--- src/rtl/piso_tx_if.sv ---
// Handshake and serial-output bundle for piso_tx.
//   in_data    source -> tx   parallel word to transmit
//   in_valid   source -> tx   in_data is valid this cycle
//   in_ready   tx -> source   tx accepts a word this cycle
//   sout       tx -> fifo     serial data bit, LSB first
//   sout_valid tx -> fifo     sout carries a payload bit
//   tx_done    tx -> source   pulse with the last bit of a word
interface piso_tx_if #(
    parameter int unsigned WIDTH = 4
);
    logic [WIDTH-1:0] in_data;
    logic             in_valid;
    logic             in_ready;
    logic             sout;
    logic             sout_valid;
    logic             tx_done;

    // Master: word source / serial sink side.
    modport master (
        output in_data,
        output in_valid,
        input  in_ready,
        input  sout,
        input  sout_valid,
        input  tx_done
    );

    // Slave: the transmitter itself.
    modport slave (
        input  in_data,
        input  in_valid,
        output in_ready,
        output sout,
        output sout_valid,
        output tx_done
    );
endinterface

--- src/rtl/piso_tx.sv ---
// Parallel-in, serial-out transmitter. Takes a WIDTH-bit word on a
// valid/ready handshake and sends it LSB first, one bit per clock, to a
// downstream serial-in shift register. Back-to-back words stream with no gap.
//   clk   rising-edge clock
//   rst   synchronous, active-high reset
//   bus   piso_tx_if slave: in_data/in_valid/in_ready handshake,
//         registered sout/sout_valid/tx_done
module piso_tx #(
    parameter int unsigned WIDTH = 4
) (
    input  logic       clk,
    input  logic       rst,
    piso_tx_if.slave   bus
);
    localparam int unsigned CNT_W = (WIDTH > 1) ? $clog2(WIDTH) : 1;
    localparam logic [CNT_W-1:0] CNT_LAST   = CNT_W'(WIDTH - 1);
    localparam logic [CNT_W-1:0] CNT_PENULT = CNT_W'(WIDTH - 2);

    typedef enum logic {
        ST_IDLE,
        ST_SHIFT
    } state_e;

    state_e           state_q, state_d;
    logic [WIDTH-1:0] shreg_q, shreg_d;
    logic [CNT_W-1:0] cnt_q, cnt_d;
    logic             sout_q, sout_d;
    logic             sout_valid_q, sout_valid_d;
    logic             tx_done_q, tx_done_d;

    logic             last_bit;
    logic             in_ready;
    logic             accept;

    // Ready in idle, and also during the last bit so the next word follows with no gap.
    assign last_bit = (state_q == ST_SHIFT) && (cnt_q == CNT_LAST);
    assign in_ready = !rst && ((state_q == ST_IDLE) || last_bit);
    assign accept   = bus.in_valid && in_ready;

    // Next-state and next-output logic; sout/sout_valid/tx_done describe the following cycle.
    always_comb begin
        state_d      = state_q;
        shreg_d      = shreg_q;
        cnt_d        = cnt_q;
        sout_d       = 1'b0;
        sout_valid_d = 1'b0;
        tx_done_d    = 1'b0;

        if (accept) begin
            state_d      = ST_SHIFT;
            shreg_d      = bus.in_data;
            cnt_d        = '0;
            sout_d       = bus.in_data[0];
            sout_valid_d = 1'b1;
        end else begin
            case (state_q)
                ST_IDLE: begin
                    state_d = ST_IDLE;
                end
                ST_SHIFT: begin
                    if (last_bit) begin
                        state_d = ST_IDLE;
                        shreg_d = '0;
                        cnt_d   = '0;
                    end else begin
                        shreg_d      = shreg_q >> 1;
                        cnt_d        = cnt_q + CNT_W'(1);
                        sout_d       = shreg_q[1];
                        sout_valid_d = 1'b1;
                        // Next cycle carries the final bit of the word.
                        tx_done_d    = (cnt_q == CNT_PENULT);
                    end
                end
                default: begin
                    state_d = ST_IDLE;
                end
            endcase
        end
    end

    // State and output registers.
    always_ff @(posedge clk) begin
        if (rst) begin
            state_q      <= ST_IDLE;
            shreg_q      <= '0;
            cnt_q        <= '0;
            sout_q       <= 1'b0;
            sout_valid_q <= 1'b0;
            tx_done_q    <= 1'b0;
        end else begin
            state_q      <= state_d;
            shreg_q      <= shreg_d;
            cnt_q        <= cnt_d;
            sout_q       <= sout_d;
            sout_valid_q <= sout_valid_d;
            tx_done_q    <= tx_done_d;
        end
    end

    assign bus.in_ready   = in_ready;
    assign bus.sout       = sout_q;
    assign bus.sout_valid = sout_valid_q;
    assign bus.tx_done    = tx_done_q;
endmodule
--- src/flat_wrapper.sv ---
// flat-port wrapper written by rule: the top's interface ports become plain ports
module piso_tx_flat 
#(
    parameter int unsigned WIDTH = 4
)
  (clk, rst, bus_in_data, bus_in_valid, bus_in_ready, bus_sout, bus_sout_valid, bus_tx_done);
  piso_tx_if #(.WIDTH(WIDTH)) bus_i ();
  input  logic clk;
  input  logic rst;
  input wire logic [$bits(bus_i.in_data)-1:0] bus_in_data;
  input wire logic [$bits(bus_i.in_valid)-1:0] bus_in_valid;
  output wire logic [$bits(bus_i.in_ready)-1:0] bus_in_ready;
  output wire logic [$bits(bus_i.sout)-1:0] bus_sout;
  output wire logic [$bits(bus_i.sout_valid)-1:0] bus_sout_valid;
  output wire logic [$bits(bus_i.tx_done)-1:0] bus_tx_done;
  assign bus_i.in_data = bus_in_data;
  assign bus_i.in_valid = bus_in_valid;
  assign bus_in_ready = bus_i.in_ready;
  assign bus_sout = bus_i.sout;
  assign bus_sout_valid = bus_i.sout_valid;
  assign bus_tx_done = bus_i.tx_done;
  piso_tx #(.WIDTH(WIDTH)) u_core (.clk(clk), .rst(rst), .bus(bus_i));
endmodule
--- config.mk ---
export PLATFORM = ihp-sg13g2
export DESIGN_NAME = piso_tx_flat
export DESIGN_NICKNAME = d
export VERILOG_FILES = /design/src/rtl/piso_tx_if.sv /design/src/rtl/piso_tx.sv /design/src/flat_wrapper.sv
export SDC_FILE = /design/constraint.sdc
export NUM_CORES = 1
export LEC_CHECK = 0
export BUFFER_PORTS_ARGS = -buffer_cell sg13g2_buf_2
export CAP_MARGIN = 40
export CORE_AREA = 22 22 85 88
export CTS_BUF_LIST = sg13g2_buf_16
export DETAILED_ROUTE_END_ITERATION = 8
export DIE_AREA = 0 0 107 110
export SLEW_MARGIN = 0
export SYNTH_ARGS = -nofsm -noshare
export SYNTH_HDL_FRONTEND = slang
export SYNTH_SLANG_ARGS = --single-unit
--- constraint.sdc ---
create_clock -name clk -period 1.2 [get_ports clk]
set_clock_uncertainty 0.15 [all_clocks]
set_input_delay 0.12 -clock clk [delete_from_list [all_inputs] [get_ports clk]]
set_output_delay 0.12 -clock clk [all_outputs]
set_load 0.005 [all_outputs]
; ---- After elaboration in Yosys (flattened, before gate mapping)
; Index checks and enable logic that the tools add are counted.
[word_totals]
regBits = 10
inputBits = 7
elab_cells = 30
[op_classes]
addsub = 1
n_eq_ne = 2
muxes = 12
n_bitwise = 1
reduce_logical = 8
[ops]
columns = cell, n
row1 = $mux 4, 2
row2 = $mux 1, 7
row3 = $eq 2x2->1 const B, 2
row4 = $reduce_or 4->1, 1
row5 = $logic_and 1x1->1, 3
row6 = $mux 3, 1
row7 = $add 2x1->2 const B, 1
row8 = $mux 2, 1
row9 = $pmux 1 s2, 1
row10 = $reduce_bool 2->1, 1
row11 = $reduce_or 2->1, 1
row12 = $logic_not 1->1, 1
row13 = $logic_or 1x1->1, 1
row14 = $not 1->1, 1

; ---- Depth between registers and ports, before layout
; Gate-level depths: netlist of run 1.
[logic_depth]
depth_word = 6
ltp_mapped = 4

; ---- Least setup slack after synthesis of run 1
; Ideal clock, no wire load.
[synth_timing]
path_kind = reg-to-reg
startpoint = register u_core.state_q
endpoint = register u_core.sout_q (netlist: u_core.bus.sout)
setup_ps = 122
t_arrival_ps = 521
slack_ps = 407
path_stages_with_launch = 4
cell_sequence = dfrbpq_1 > buf_4 > a21o_1 > a21oi_2
[synth_via]
elab_chain_len = 5
elab_cells_between_ends = 8
cone_classes = 3 x mux / 1 x bitwise / 4 x reduce/logical
[synth_lines]
columns = item, line
row1 = start: declaration, piso_tx.sv:24  ; state_e state_q, state_d;
row2 = start signal: assignment, piso_tx.sv:91  ; state_q <= state_d;
row3 = $logic_and 1x1->1 / $not 1->1 (equally long branches), "piso_tx.sv:36, piso_tx.sv:37"
row4 = $logic_or 1x1->1, piso_tx.sv:37  ; assign in_ready = !rst && ((state_q == ST_IDLE) || last_bit);
row5 = $logic_and 1x1->1, piso_tx.sv:37
row6 = $logic_and 1x1->1, piso_tx.sv:38  ; assign accept = bus.in_valid && in_ready;
row7 = $mux 1 (*), piso_tx.sv:49  ; if (accept) begin
row8 = end signal: assignment, piso_tx.sv:94  ; sout_q <= sout_d;
row9 = end: declaration, piso_tx.sv:27  ; logic sout_q, sout_d;
; Every way passes the cells marked *; elsewhere a longest branch is shown, timed or not.
; A chain may end at the register's enable or synchronous reset.

; ---- Worst setup path in the final report of run 1
[layout_timing]
startpoint = register u_core.state_q
endpoint = output port bus_in_ready
[layout_via]
elab_chain_len = 3
elab_cells_between_ends = 4
cone_classes = 1 x bitwise / 3 x reduce/logical
[layout_lines]
columns = item, line
row1 = $logic_and 1x1->1 / $not 1->1 (equally long branches), "piso_tx.sv:36, piso_tx.sv:37"
row2 = $logic_or 1x1->1 (*), piso_tx.sv:37
row3 = $logic_and 1x1->1 (*), piso_tx.sv:37
row4 = end: declaration, flat_wrapper.sv:12  ; output wire logic [$bits(bus_i.in_ready)-1:0] bus_in_ready;
; Marked as above.

==> results of run 1 <==
kinds of logic after synthesis:
group / count (synthesis)
flops: 8
compound gates: 16
simple gates: 18
buf+inv: 5
other cells: 1
registers in the layout (all words and copies together) (netlist names):
| signal | count |
|---|---|
| u_core.bus.sout | 1 |
| u_core.state_q | 1 |
| u_core.shreg_q | 3 |
| u_core.cnt_q | 2 |
| u_core.bus.tx_done | 1 |
worst max-delay path, delay by kind of cell, from the launching register on:
family / cells / cell delay [ps]
AOI/OAI and AO/OA: 1 / 90
buffers and inverters: 2 / 240
DFF: 1 / 180
worst max path at each step:
stage / from / to / slack [ps] / depth (start not counted)
after floorplan: u_core.state_q$_SDFF_PP0_ / u_core.bus.sout$_SDFF_PP0_ / 410 / 3
after global placement: u_core.cnt_q[0]$_SDFFE_PP0P_ / u_core.shreg_q[2]$_SDFFE_PP0P_ / 340 / 4
after detailed placement: u_core.state_q$_SDFF_PP0_ / u_core.cnt_q[1]$_SDFFE_PP0P_ / 320 / 4
after CTS: u_core.state_q$_SDFF_PP0_ / bus_in_ready / 290 / 3
after global routing: u_core.state_q$_SDFF_PP0_ / bus_in_ready / 240 / 3
final: u_core.state_q$_SDFF_PP0_ / bus_in_ready / 300 / 3
cell type report:
cell class | instances | share of cell area [%]
multi-input combinational | 34 | 31.4
sequential | 8 | 37.2
inverter | 3 | 1.55
tie | 8 | 5.52
clock buffer | 3 | 12.9
timing repair buffer | 14 | 11.4
where the power goes:
| group | internal [mW] | switching (mW) |
|---|---|---|
| Clock | 0.363 | 0.0932 |
| Combinational | 0.0233 | 0.0264 |
| Sequential | 0.378 | 0.00494 |
routing by layer:
metal	vias to the layer above	part of all wire (%)	GRT usage [%]
Metal1	205	-	-
Metal2	142	47	3.80
Metal3	4	52	3.41
Metal4	0	1.7	0
Metal5	-	0	0
placed cells by master, fill, tap and decap left out, types with 3 or more instances in the layout:
master	n
sg13g2_a21o_1	4
sg13g2_a21oi_1	8
sg13g2_buf_1	4
sg13g2_buf_16	3
sg13g2_buf_2	10
sg13g2_dfrbpq_1	8
sg13g2_inv_1	3
sg13g2_nand2_1	6
sg13g2_tiehi	8
per-stage QoR:
| stage | setup slack [ps] | hold slack [ps] |
|---|---|---|
| after floorplan | 407 | 64.5 |
| after global placement | 339 | 144 |
| after global routing | 239 | 22.4 |
| after CTS | 287 | 14.3 |
| final | 302 | 14.9 |
| after detailed placement | 322 | 141 |
==> out/summary.md, run 1 <==
The tools report the total number of H-tree levels as 1. By area, the combinational part of the netlist is dominated by compound AO/OA/AOI/OAI gates. The mapped netlist covers 806 sq um. The signal on the critical path passes through buf_1 -> a21oi_1 -> buf_2. The sum of negative setup slack is 0 ps, and the instance count along the most critical hold path is 2. After detailed routing, the Metal4 layer carries 22 microns of wire. Reg2reg setup slack: 310 ps. Global routing used 1.80% of the available tracks. The cell area after placement was 916 sq um.

The number of input and output port buffers inserted was 10. The count of final max-slew check failures is 0. The weighted congestion reported at the end of routability-driven placement is 0.483.

The summed area of non-filler cells in the final layout was 1050 sq um; the hold buffer count at CTS was 0. For the via count of the first global-routing pass, the log shows 367. TritonCTS built the clock tree.

The critical path endpoint category is an output port. Setup violations remaining at the end of the flow were counted as 0. The vertical extent of the die works out to 110 microns. Entering global routing, the biggest net connects 9 pins. The top-area cell type share of the netlist area was 48.7%; the yosys synthesis warning count was 1. Capture endpoint of the worst hold path: u_core.bus.sout$_SDFF_PP0_. The worst register-to-register path has a depth of 4. The HPWL after detailed placement is 1080 microns. Sum of routed wire segments on Metal2: 616 microns. Sorting the synthesized cells by how often they occur yields sg13g2_a21oi_1 (8), sg13g2_dfrbpq_1 (8), sg13g2_nand2_1 (6), sg13g2_a21o_1 (4), sg13g2_inv_1 (3). The slew of the pin with the lowest slew margin came out at 137 ps.

IR analysis of the VDD net gives a maximum drop of 4960 uV. In this run, synthesis produced a sequential element count of 8. Synthesis produced a netlist whose cell count is 48. The biggest cell delay along the critical path is 180 ps.

For this run, the detailed router's first-pass iteration total came to 2. The leakage power is 189 nW, and the post-synthesis share of cell area spent on and, or, nand and nor gates is 19.4%. Wires add up to 1320 microns. The tool flagged a number of max-cap violations equal to 0.

The clock tree root driver cell was sg13g2_buf_16. The maximum frequency from static timing analysis is 1.11 GHz, and the power density normalized to cell area is 845 nW/um^2. In the post-synthesis netlist, the biggest area contributors are sg13g2_dfrbpq_1 (49%), sg13g2_a21oi_1 (9.0%), sg13g2_a21o_1 (6.3%), sg13g2_buf_16 (5.6%), sg13g2_nand2_1 (5.4%). The clock period could shrink to 898 ps. The final cycle utilization of the critical path works out to 74.8%.

Summing the areas of all xor and xnor instances in the mapped netlist gives 0% of the synthesized area. The synthesized netlist devotes 21.6% of its cell area to compound gates. Cell accounting for the most synthesized area: sg13g2_dfrbpq_1.

The design received a total of 0 well taps at floorplan. Fill cells in the final layout number 296. Post-cts gate resize count: 0.

The run gives 351 as the via count. Headroom to the max-slew limit: 94.5%. STA classifies the critical path startpoint as a register. After global routing the overflow that remains totals 0. The count of nets left with antenna violations once routing finished came out at 0. Summing all flip-flop and latch instances after layout gives 392 sq um. The horizontal extent of the die is 107 microns, and the share of the core filled with cells is 26.0%.

The run gives 67 as the number of instances in the placed design. The peak fanout along the critical path is 8. Class of the most critical hold timing path: in -> reg. Row generation in the floorplan step produced 17 rows.

The data arrival at the endpoint of the critical path was 630 ps; the average wire per cell in the routed design was 18.9 microns. The capture instance of the worst register-to-register path is u_core.cnt_q[1]$_SDFFE_PP0P_. Summing the sequential cell areas from Yosys gives 48.7% of the chip area.

The post-route netlist has 24.3% of its cells at a drive strength greater than 1. The multi-input combinational cells in the finished layout cover a total of 330 sq um. The max-fanout violation count is 0.

Metal3 routed wirelength: 683 microns. From synthesis to final layout, the design area changed by 30.6%. The critical path in this run is classified as reg -> out. The first global-routing pass estimated 2120 microns of wire. The flow ran to the end, and the final reports show no timing, DRC or antenna violations. For this run, design rule violations remaining after detail routing come to 0. The tools report the number of antenna violations at the first check in global routing as 0.

The number of vias per cell after detailed routing is 5.01. Setup repair after global routing left no endpoint under its margin. The floorplan step defined a core boundary enclosing 4040 sq um. The most instantiated flip-flop cell in the synthesis netlist was sg13g2_dfrbpq_1.

Each instance of the synthesized netlist takes up on average 16.8 sq um. The count of buffers added by post-CTS timing repair for setup was 0. The final cell count without fillers is 70, and the clock latency reported for the late side of the worst-skew pair is 120 ps. The final number of hold-violating endpoints was 0. For this design, the sink count on the clock tree is 8. After synthesis, the netlist uses 19 different library cells. The clock passes through at most 2 buffers.

Number of DRC violations after detailed-routing iteration 0: 48. After clock tree synthesis, the clock-pin slew on the worst setup and hold paths is 20 ps. Post-route total power: 889 uW.

The repair_antennas step left the layout with diodes totalling 0. At the worst endpoint, the required time is 930 ps. In the final design database the tool counted 79 nets. Library cell contributing the largest single delay on the critical path: sg13g2_dfrbpq_1. Of the post-synthesis cell area, the part taken by muxes is 0%.

For this configuration, the core starts out at a cell density of 19.9%. The worst register-to-register path begins at u_core.state_q$_SDFF_PP0_. The startpoint identified for the worst hold timing path is rst. The die covers 11800 sq um. In this run the count of I/O pins placed on the die edge is 11. Buffers inserted during clock tree synthesis total 3.
(Power assumes the default switching activity.)
==> run 2: changes to the inputs <==
ABC_AREA = 1   (was default)
clock period = 0.84 ns   (was 1.2 ns; I/O delays follow)
==> out/summary.md, run 2 <==
The flow ran to the end, but the final reports show violations. The checks that failed: negative setup slack. Top cells by area in the synthesized netlist: sg13g2_dfrbpq_1 (53%), sg13g2_nand2_1 (12%), sg13g2_nor2b_1 (4.9%), sg13g2_nand2_2 (4.4%), sg13g2_nand4_1 (4.4%) (was sg13g2_dfrbpq_1 (49%), sg13g2_a21oi_1 (9.0%), sg13g2_a21o_1 (6.3%), sg13g2_buf_16 (5.6%), sg13g2_nand2_1 (5.4%)). The number of diodes added for antenna fixing was 0 (unchanged).

The tools report the summed area of non-filler cells in the final layout as 1190 sq um (was 1050 sq um). The final cell count without fillers is 83 (was 70), and the via count of the first global-routing pass is 389 (was 367). The post-synthesis share of cell area spent on and, or, nand and nor gates works out to 33.3% (was 19.4%). The number of cells produced by synthesis is 46 (was 48). The critical path endpoint category is a register (was an output port).

The startpoint kind of the worst setup timing path was a register (unchanged). The tools report the overall routing resource usage as 2.01% (was 1.80%). The clock latency reported for the late side of the worst-skew pair is 120 ps (about the same), and the power density normalized to cell area is 1090 nW/um^2 (was 845 nW/um^2). The run gives 4 (was 2) as the first-pass detailed-route iteration total. The compound-cell area share of the yosys netlist was 5.68% (was 21.6%); the yosys synthesis warning count was 1 (unchanged).

The run gives 18.2% (was 19.9%) as the initial core utilization. The peak fanout along the critical path was 5 (was 8); the maximum frequency from static timing analysis was 1.07 GHz. The most instantiated flip-flop cell in the synthesis netlist was sg13g2_dfrbpq_1 (unchanged).

The run gives 0 (unchanged) as the max-fanout violation count. The class of the most critical hold timing path was in -> reg (unchanged). The number of flip-flops in the largest register is 3 (unchanged). The total half-perimeter wirelength after legalization and detailed placement came out at 1140 microns (was 1080 microns).

The headroom to the max-slew limit was 95.8% (was 94.5%); the tap cell count was 0 (unchanged). The number of design rule violations left after detail routing was 0 (unchanged). Number of instances in the placed design: 67 (unchanged).

The average wire per cell in the routed design was 17.9 microns (was 18.9 microns). Clock tree root driver cell: sg13g2_buf_16 (unchanged). Library cell contributing the largest single delay on the critical path: sg13g2_dfrbpq_2 (was sg13g2_dfrbpq_1). The top-area cell type share of the netlist area came out at 53.3% (was 48.7%). Vertical extent of the die: 110 microns (unchanged). The biggest cell delay along the critical path is 180 ps (about the same), and the least setup slack across all paths after layout is -92.8 ps (was 302 ps).

The clock-pin slew on the worst setup and hold paths was 20 ps (about the same); the number of input and output port buffers inserted was 10 (unchanged). The fraction of final layout cells with drive strength greater than 1 is 37.3% (was 24.3%), and the number of distinct library cell variants in the gate-level netlist after synthesis is 17 (was 19). Setup repair after global routing could not meet its margin everywhere. The TritonCTS buffer count is 3 (unchanged), and the number of storage elements in the synthesis netlist is 8 (unchanged). The tools report the maximum VDD drop as 2060 uV (was 4960 uV).

The cell accounting for the most synthesized area was sg13g2_dfrbpq_1 (unchanged). The area inside the core boundary is 4040 sq um (unchanged). In the post-synthesis netlist, the cell with the most instances is sg13g2_nand2_1.

Leading cell type in the layout, fill and taps excluded: sg13g2_buf_2 (unchanged). Leading post-synthesis cells by instance count: sg13g2_nand2_1 (12), sg13g2_dfrbpq_1 (8), sg13g2_nor2b_1 (4) (was sg13g2_a21oi_1 (8), sg13g2_dfrbpq_1 (8), sg13g2_nand2_1 (6), sg13g2_a21o_1 (4), sg13g2_inv_1 (3)). For the sum of negative setup slack, the log shows -265 ps (was 0 ps). The tools report the TritonCTS sink count as 8 (unchanged). The total number of H-tree levels is 1 (unchanged). The tools report the via count as 387 (was 351). Type of the setup path with the least slack: reg -> reg (was reg -> out). The worst path in the final design needs a cycle of 933 ps, including I/O delays and setup.

The tools report the top-level port count as 11 (unchanged). The cell occurring most often along the worst timing path is sg13g2_nand2_2. The required time of the worst setup path came out at 680 ps (was 930 ps).

The post-route total power was 1.30 mW (was 889 uW); the final number of hold-violating endpoints was 0 (unchanged). The post-synthesis xor/xnor area fraction was 1.98% (was 0%). The number of standard-cell rows in the floorplan came out at 17 (unchanged). The final cycle utilization of the critical path came out at 111%.

The data arrival at the endpoint of the critical path is 780 ps (was 630 ps). The tools report the number of antenna violations at the first check in global routing as 0 (unchanged). Registers with the highest flip-flop counts: u_core.shreg_q (3), u_core.cnt_q (2) (unchanged).

For the leakage power, the log shows 186 nW (was 189 nW). Number of vias per cell after detailed routing: 4.66 (was 5.01). Weighted congestion reported at the end of routability-driven placement: 0.471 (was 0.483). Main combinational cell family by area after synthesis: simple AND/OR/NAND/NOR gates (was compound AO/OA/AOI/OAI gates). The pre-CTS worst setup slack came out at -46.6 ps (was 322 ps). The logs give 11800 sq um (unchanged) for the die area and 17 (was 48) for the number of DRC violations after detailed-routing iteration 0. The per-instance average area after synthesis was 16.0 sq um (was 16.8 sq um). The maximum count of clock buffers along a single path came out at 2 (unchanged). Max-cap violation count: 0 (unchanged).

TritonCTS built the clock tree. The global route total overflow is 0 (unchanged). The worst hold-check slack was 55.4 ps (was 14.9 ps); the horizontal extent of the die was 107 microns (unchanged).

The tools report the count of final max-slew check failures as 0 (unchanged). The mux share of post-synthesis cell area works out to 0% (unchanged). The register containing the most flip-flops in the final layout is u_core.shreg_q (unchanged).

The slew of the pin with the lowest slew margin came out at 106 ps (was 137 ps). The tools report the routed wire length as 1490 microns (was 1320 microns). The layout-stage area growth over the synthesis result is 62.0% (was 30.6%), and the final setup violation count is 6 (was 0).

The logs give 92 (was 79) for the final net count and 907 sq um (was 916 sq um) for the cell area after placement. The combined buffer and inverter count along the critical path was 2 (unchanged). The top cell family by delay on the critical path is simple AND/OR/NAND/NOR gates (was buffers and inverters). The share of the core filled with cells came out at 29.5% (was 26.0%). The tools report the area of the mapped netlist as 735 sq um (was 806 sq um). The pin count of the biggest net entering global routing is 8 (was 9), and the proportion of synthesized chip area in sequential cells is 53.3% (was 48.7%). The run gives 2430 microns (was 2120 microns) as the wire length of the first global-routing pass.

Critical-path cell list: nand2_2 -> nand2_2 -> inv_4 -> buf_2 -> nor3_2 -> nand2_1 -> a21oi_1 (was buf_1 -> a21oi_1 -> buf_2). Most used cells in the layout excluding fill and tap cells: sg13g2_buf_2 (13), sg13g2_nand2_1 (11), sg13g2_buf_1 (11), sg13g2_tiehi (8), sg13g2_dfrbpq_1 (5) (was sg13g2_buf_2 (10), sg13g2_a21oi_1 (8), sg13g2_dfrbpq_1 (8), sg13g2_tiehi (8), sg13g2_nand2_1 (6)). The remaining antenna violation count was 0 (unchanged).
## run 2: changes by cell type after synthesis, sizes merged
| cell | delta |
|---|---|
| nand2 | +8 |
| a21oi | -6 |
| a21o | -4 |
| nand4 | +3 |
| a22oi | -2 |
| and2 | -2 |
| buf | -2 |
| inv | +2 |
| nor2b | +2 |
| nand2b | -1 |
| nand3b | -1 |
| nor2 | -1 |
| nor3 | +1 |
| xnor2 | +1 |
## run 2: what timing repair did
item	CTS	global route
setup endpoints to repair	7	8
endpoints found under the hold margin	4	0
resized for setup	2	6
hold buffers	3	0
pin swaps	3	4
setup buffers	7	3
## run 2: layer usage
metal	wire [microns]	global-route usage (%)	share of wire [%]	vias to the layer above
Metal1	-	-	-	223
Metal2	801	5.31	54	162
Metal3	680	2.99	46	2
Metal4	7	0	0.47	0
Metal5	0	0	0	-
## run 2: kinds of logic after synthesis
logic type / after synthesis
and+or+nand+nor: 27
DFF: 8
buffers and inverters: 5
AOI/OAI and AO/OA: 4
xor gates and xnor gates: 1
other: 1
## run 2: path summary, 6_finish.rpt
check	depth (start not counted)	end	slack, ps	startpoint
setup / recovery	7	u_core.shreg_q[3]$_SDFFE_PP0P_	-90	u_core.cnt_q[1]$_SDFFE_PP0P_
hold / removal	4	u_core.cnt_q[1]$_SDFFE_PP0P_	60	rst
setup reg to reg	7	u_core.shreg_q[3]$_SDFFE_PP0P_	-90	u_core.cnt_q[1]$_SDFFE_PP0P_
hold reg to reg	2	u_core.bus.sout$_SDFF_PP0_	160	u_core.shreg_q[1]$_SDFFE_PP0P_
## run 2: worst register-to-register path, stage delays in order (launching register included)
cell and delay [ps]:
sg13g2_dfrbpq_2 180, sg13g2_nand2_2 50, sg13g2_nand2_2 50, sg13g2_inv_4 40, sg13g2_buf_2 80, sg13g2_nor3_2 120, sg13g2_nand2_1 70, sg13g2_a21oi_1 70
## run 2: layout make-up
type | count | area, sq um
clock buffer | 3 | 136
fill | 277 | 2850
inverter | 5 | 34.5
multi-input combinational | 32 | 318
sequential | 8 | 397
tie | 8 | 58.1
timing repair buffer | 27 | 247
## run 2: power by group
| group | total [mW] | switching [mW] | internal [mW] |
|---|---|---|---|
| clock | 0.656 | 0.138 | 0.518 |
| sequential | 0.545 | 0.00608 | 0.539 |
| combinational | 0.0992 | 0.0477 | 0.0515 |
| total | 1.30 | 0.192 | 1.11 |
==> run 3: changes to the inputs <==
PLACE_DENSITY_LB_ADDON = 0.1   (was default)
SKIP_LAST_GASP = 1   (was default)
clock period = 1.1 ns   (was 0.84 ns; I/O delays follow)
==> out/summary.md, run 3 (synthesis results as in run 2) <==
The global route total overflow is 0 (unchanged). Count of final max-slew check failures: 0 (unchanged). Critical-path cell list: nand2_2 -> inv_4 -> nor2_2 -> buf_2 (was nand2_2 -> nand2_2 -> inv_4 -> buf_2 -> nor3_2 -> nand2_1 -> a21oi_1). The run gives 120 ps (about the same) as the clock latency reported for the late side of the worst-skew pair. The instance count along the most critical hold path is 3 (was 4). The tools report the hold path startpoint as bus_in_data[0] (was rst). The net load switching power is 139 uW (was 192 uW). The pin count of the biggest net entering global routing is 8 (unchanged). The first-pass detailed-route iteration total was 4 (unchanged). The capture endpoint of the worst hold path was u_core.bus.sout$_SDFF_PP0_ (was u_core.cnt_q[1]$_SDFFE_PP0P_). Peak fanout along the critical path: 6 (was 5). The total number of H-tree levels came out at 1 (unchanged). The Metal4 layer wire length in the routed design is 21 microns (was 7 microns). Power density normalized to cell area: 955 nW/um^2 (was 1090 nW/um^2). The initial core utilization is 18.2% (unchanged). The run gives 840 ps (was 680 ps) as the required time of the worst setup path. The leading cell type in the layout, fill and taps excluded was sg13g2_nand2_1 (was sg13g2_buf_2).

The fraction of final layout cells with drive strength greater than 1 works out to 33.3% (was 37.3%). The library cell contributing the largest single delay on the critical path is sg13g2_dfrbpq_1 (was sg13g2_dfrbpq_2). The run gives 94.5% (was 95.8%) as the headroom to the max-slew limit.

The critical register-to-register path startpoint is u_core.state_q$_SDFF_PP0_ (was u_core.cnt_q[1]$_SDFFE_PP0P_). The startpoint kind of the worst setup timing path was a register (unchanged). The register containing the most flip-flops in the final layout was u_core.shreg_q (unchanged). The clock-pin slew on the worst setup and hold paths is 20 ps (about the same). For this run, the top clock speed supported by timing is 1.07 GHz.

After layout, the worst path uses 84.9% of the clock period. The total of fill cells in the finished design is 294 (was 277), and the total half-perimeter wirelength after legalization and detailed placement is 1100 microns (was 1140 microns). Maximum VDD drop: 1680 uV (was 2060 uV).

The horizontal extent of the die is 107 microns (unchanged). The count of buffers added by post-CTS timing repair for setup was 0 (was 7). The number of vias per cell after detailed routing was 4.88 (was 4.66). For the wire length of the first global-routing pass, the log shows 2130 microns (was 2430 microns). The share of the core filled with cells was 25.1% (was 29.5%). For the post-cts gate resize count, the log shows 0 (was 2). The tools report the sum of negative setup slack as 0 ps (was -265 ps).

The combined buffer and inverter count along the critical path works out to 2 (unchanged). Top cell family by delay on the critical path: flip-flops (was simple AND/OR/NAND/NOR gates). The reg2reg setup slack is 190 ps (was -90 ps), and the number of input and output port buffers inserted is 10 (unchanged).

Routed wire length: 1360 microns (was 1490 microns). Most used cells in the layout excluding fill and tap cells: sg13g2_nand2_1 (12), sg13g2_buf_2 (10), sg13g2_dfrbpq_1 (8), sg13g2_tiehi (8), sg13g2_nor2b_1 (4) (was sg13g2_buf_2 (13), sg13g2_nand2_1 (11), sg13g2_buf_1 (11), sg13g2_tiehi (8), sg13g2_dfrbpq_1 (5)). The logs give 11800 sq um (unchanged) for the die area and 0.453 (was 0.471) for the weighted congestion reported at the end of routability-driven placement. The final critical delay including setup and external delays was 934 ps. Capture instance of the worst register-to-register path: u_core.cnt_q[0]$_SDFFE_PP0P_ (was u_core.shreg_q[3]$_SDFFE_PP0P_). For the pre-CTS worst setup slack, the log shows 179 ps (was -46.6 ps). The maximum count of clock buffers along a single path came out at 2 (unchanged).

Layout-stage area growth over the synthesis result: 37.8% (was 62.0%). The critical path endpoint category was an output port (was a register). Registers with the highest flip-flop counts: u_core.shreg_q (3), u_core.cnt_q (2) (unchanged).

The worst hold-check slack came out at 20.2 ps (was 55.4 ps). The switching share of power is 14.4% (was 14.7%). The via count of the first global-routing pass is 351 (was 389), and the least setup slack across all paths after layout is 166 ps (was -92.8 ps). The biggest cell delay along the critical path is 250 ps (was 180 ps). The remaining antenna violation count is 0 (unchanged).

The class of the most critical hold timing path is in -> reg (unchanged). The leakage power was 192 nW (was 186 nW). The run gives 17 (unchanged) as the number of standard-cell rows in the floorplan. The final setup violation count was 0 (was 6); the final net count was 75 (was 92).

Type of the setup path with the least slack: reg -> out (was reg -> reg). The run gives 0 (unchanged) as the number of design rule violations left after detail routing. The part of the total power dissipated in the clock network was 51.8% (was 50.5%); the sequential group share of total power was 43.1% (was 41.9%).

The vertical extent of the die came out at 110 microns (unchanged). The number of diodes added for antenna fixing was 0 (unchanged); the via count was 322 (was 387). The final number of hold-violating endpoints came out at 0 (unchanged). The sum of routed wire segments on Metal2 is 834 microns (was 801 microns), and the number of flip-flops in the largest register is 3 (unchanged).

For the internal power, the log shows 828 uW (was 1.11 mW). The clock tree root driver cell was sg13g2_buf_16 (unchanged). The average wire per cell in the routed design came out at 20.7 microns (was 17.9 microns). The number of cells on the worst reg-to-reg path was 6 (was 7); the slew of the pin with the lowest slew margin was 139 ps (was 106 ps). The logs give 13 (was 17) for the number of DRC violations after detailed-routing iteration 0 and 11 (unchanged) for the top-level port count. Setup repair after global routing left no endpoint under its margin.

The logs give 8 (unchanged) for the TritonCTS sink count and 508 microns (was 680 microns) for the Metal3 routed wirelength. TritonCTS built the clock tree. The area inside the core boundary was 4040 sq um (unchanged).

The part of the power in combinational logic is 5.1% (was 7.6%). The max-cap violation count was 0 (unchanged); the hold buffer count at CTS was 0 (was 3). The tools report the overall routing resource usage as 1.76% (was 2.01%).

The tap cell count was 0 (unchanged); the TritonCTS buffer count was 3 (unchanged). The tools report the number of antenna violations at the first check in global routing as 0 (unchanged). The tools report the max-fanout violation count as 0 (unchanged). The run gives 670 ps (was 780 ps) as the data arrival at the endpoint of the critical path. The flow ran to the end, and the final reports show no timing, DRC or antenna violations.
run 3: cell count changes in the layout (fill, tap and decap cells not counted), sizes merged:
| cell | previous run | this run |
|---|---|---|
| buf | 27 | 13 |
| dlygate4sd3 | 3 | 0 |
run 3: layout make-up:
type,instances,area (sq um),area share [%]
flip-flops and latches,8,392,38.7
tie cells,8,58.1,5.73
repair buffers,10,90.7,8.96
inverters,5,34.5,3.41
multi-input cells,32,301,29.7
clock buffers,3,136,13.4
run 3: power by group through the flow:
stage	clock, mW	combinational, mW	sequential (mW)
floorplan	0	0.0292	0.418
global placement	0	0.0511	0.421
detailed placement	0	0.0500	0.420
CTS	0.509	0.0502	0.417
global route	0.519	0.0567	0.418
finish	0.500	0.0494	0.417
run 3: how the worst max path moves through the flow:
stage / slack, ps / cells after the start / start / endpoint
2_1_floorplan: 280 / 6 / u_core.state_q$_SDFF_PP0_ / u_core.cnt_q[0]$_SDFFE_PP0P_
3_3_place_gp: 160 / 6 / u_core.state_q$_SDFF_PP0_ / u_core.cnt_q[0]$_SDFFE_PP0P_
3_5_place_dp: 180 / 6 / u_core.state_q$_SDFF_PP0_ / u_core.cnt_q[0]$_SDFFE_PP0P_
4_1_cts: 130 / 4 / u_core.state_q$_SDFF_PP0_ / bus_in_ready
5_1_grt: 100 / 5 / u_core.cnt_q[0]$_SDFFE_PP0P_ / bus_in_ready
6_report: 170 / 4 / u_core.state_q$_SDFF_PP0_ / bus_in_ready
run 3: worst reg2reg max path: cells and delay by family, from the launching register on:
| kind | cells | stage delay, ps |
|---|---|---|
| AND/OR/NAND/NOR | 4 | 300 |
| buffers and inverters | 2 | 100 |
| flip-flops | 1 | 250 |
run 3: through the flow:
step | area (sq um) | instances | power, mW
3_5_place_dp | 876 | 63 | 0.470
4_1_cts | 1010 | 66 | 0.977
3_3_place_gp | 876 | 63 | 0.472
6_report | 1010 | 66 | 0.967
5_1_grt | 1010 | 66 | 0.994
2_1_floorplan | 786 | 53 | 0.447
run 3: per-layer routing:
layer	vias up	track usage (%)	share of wire [%]
Metal1	185	-	-
Metal2	130	4.86	61
Metal4	0	0	1.5
Metal3	7	2.45	37
Metal5	-	0	0
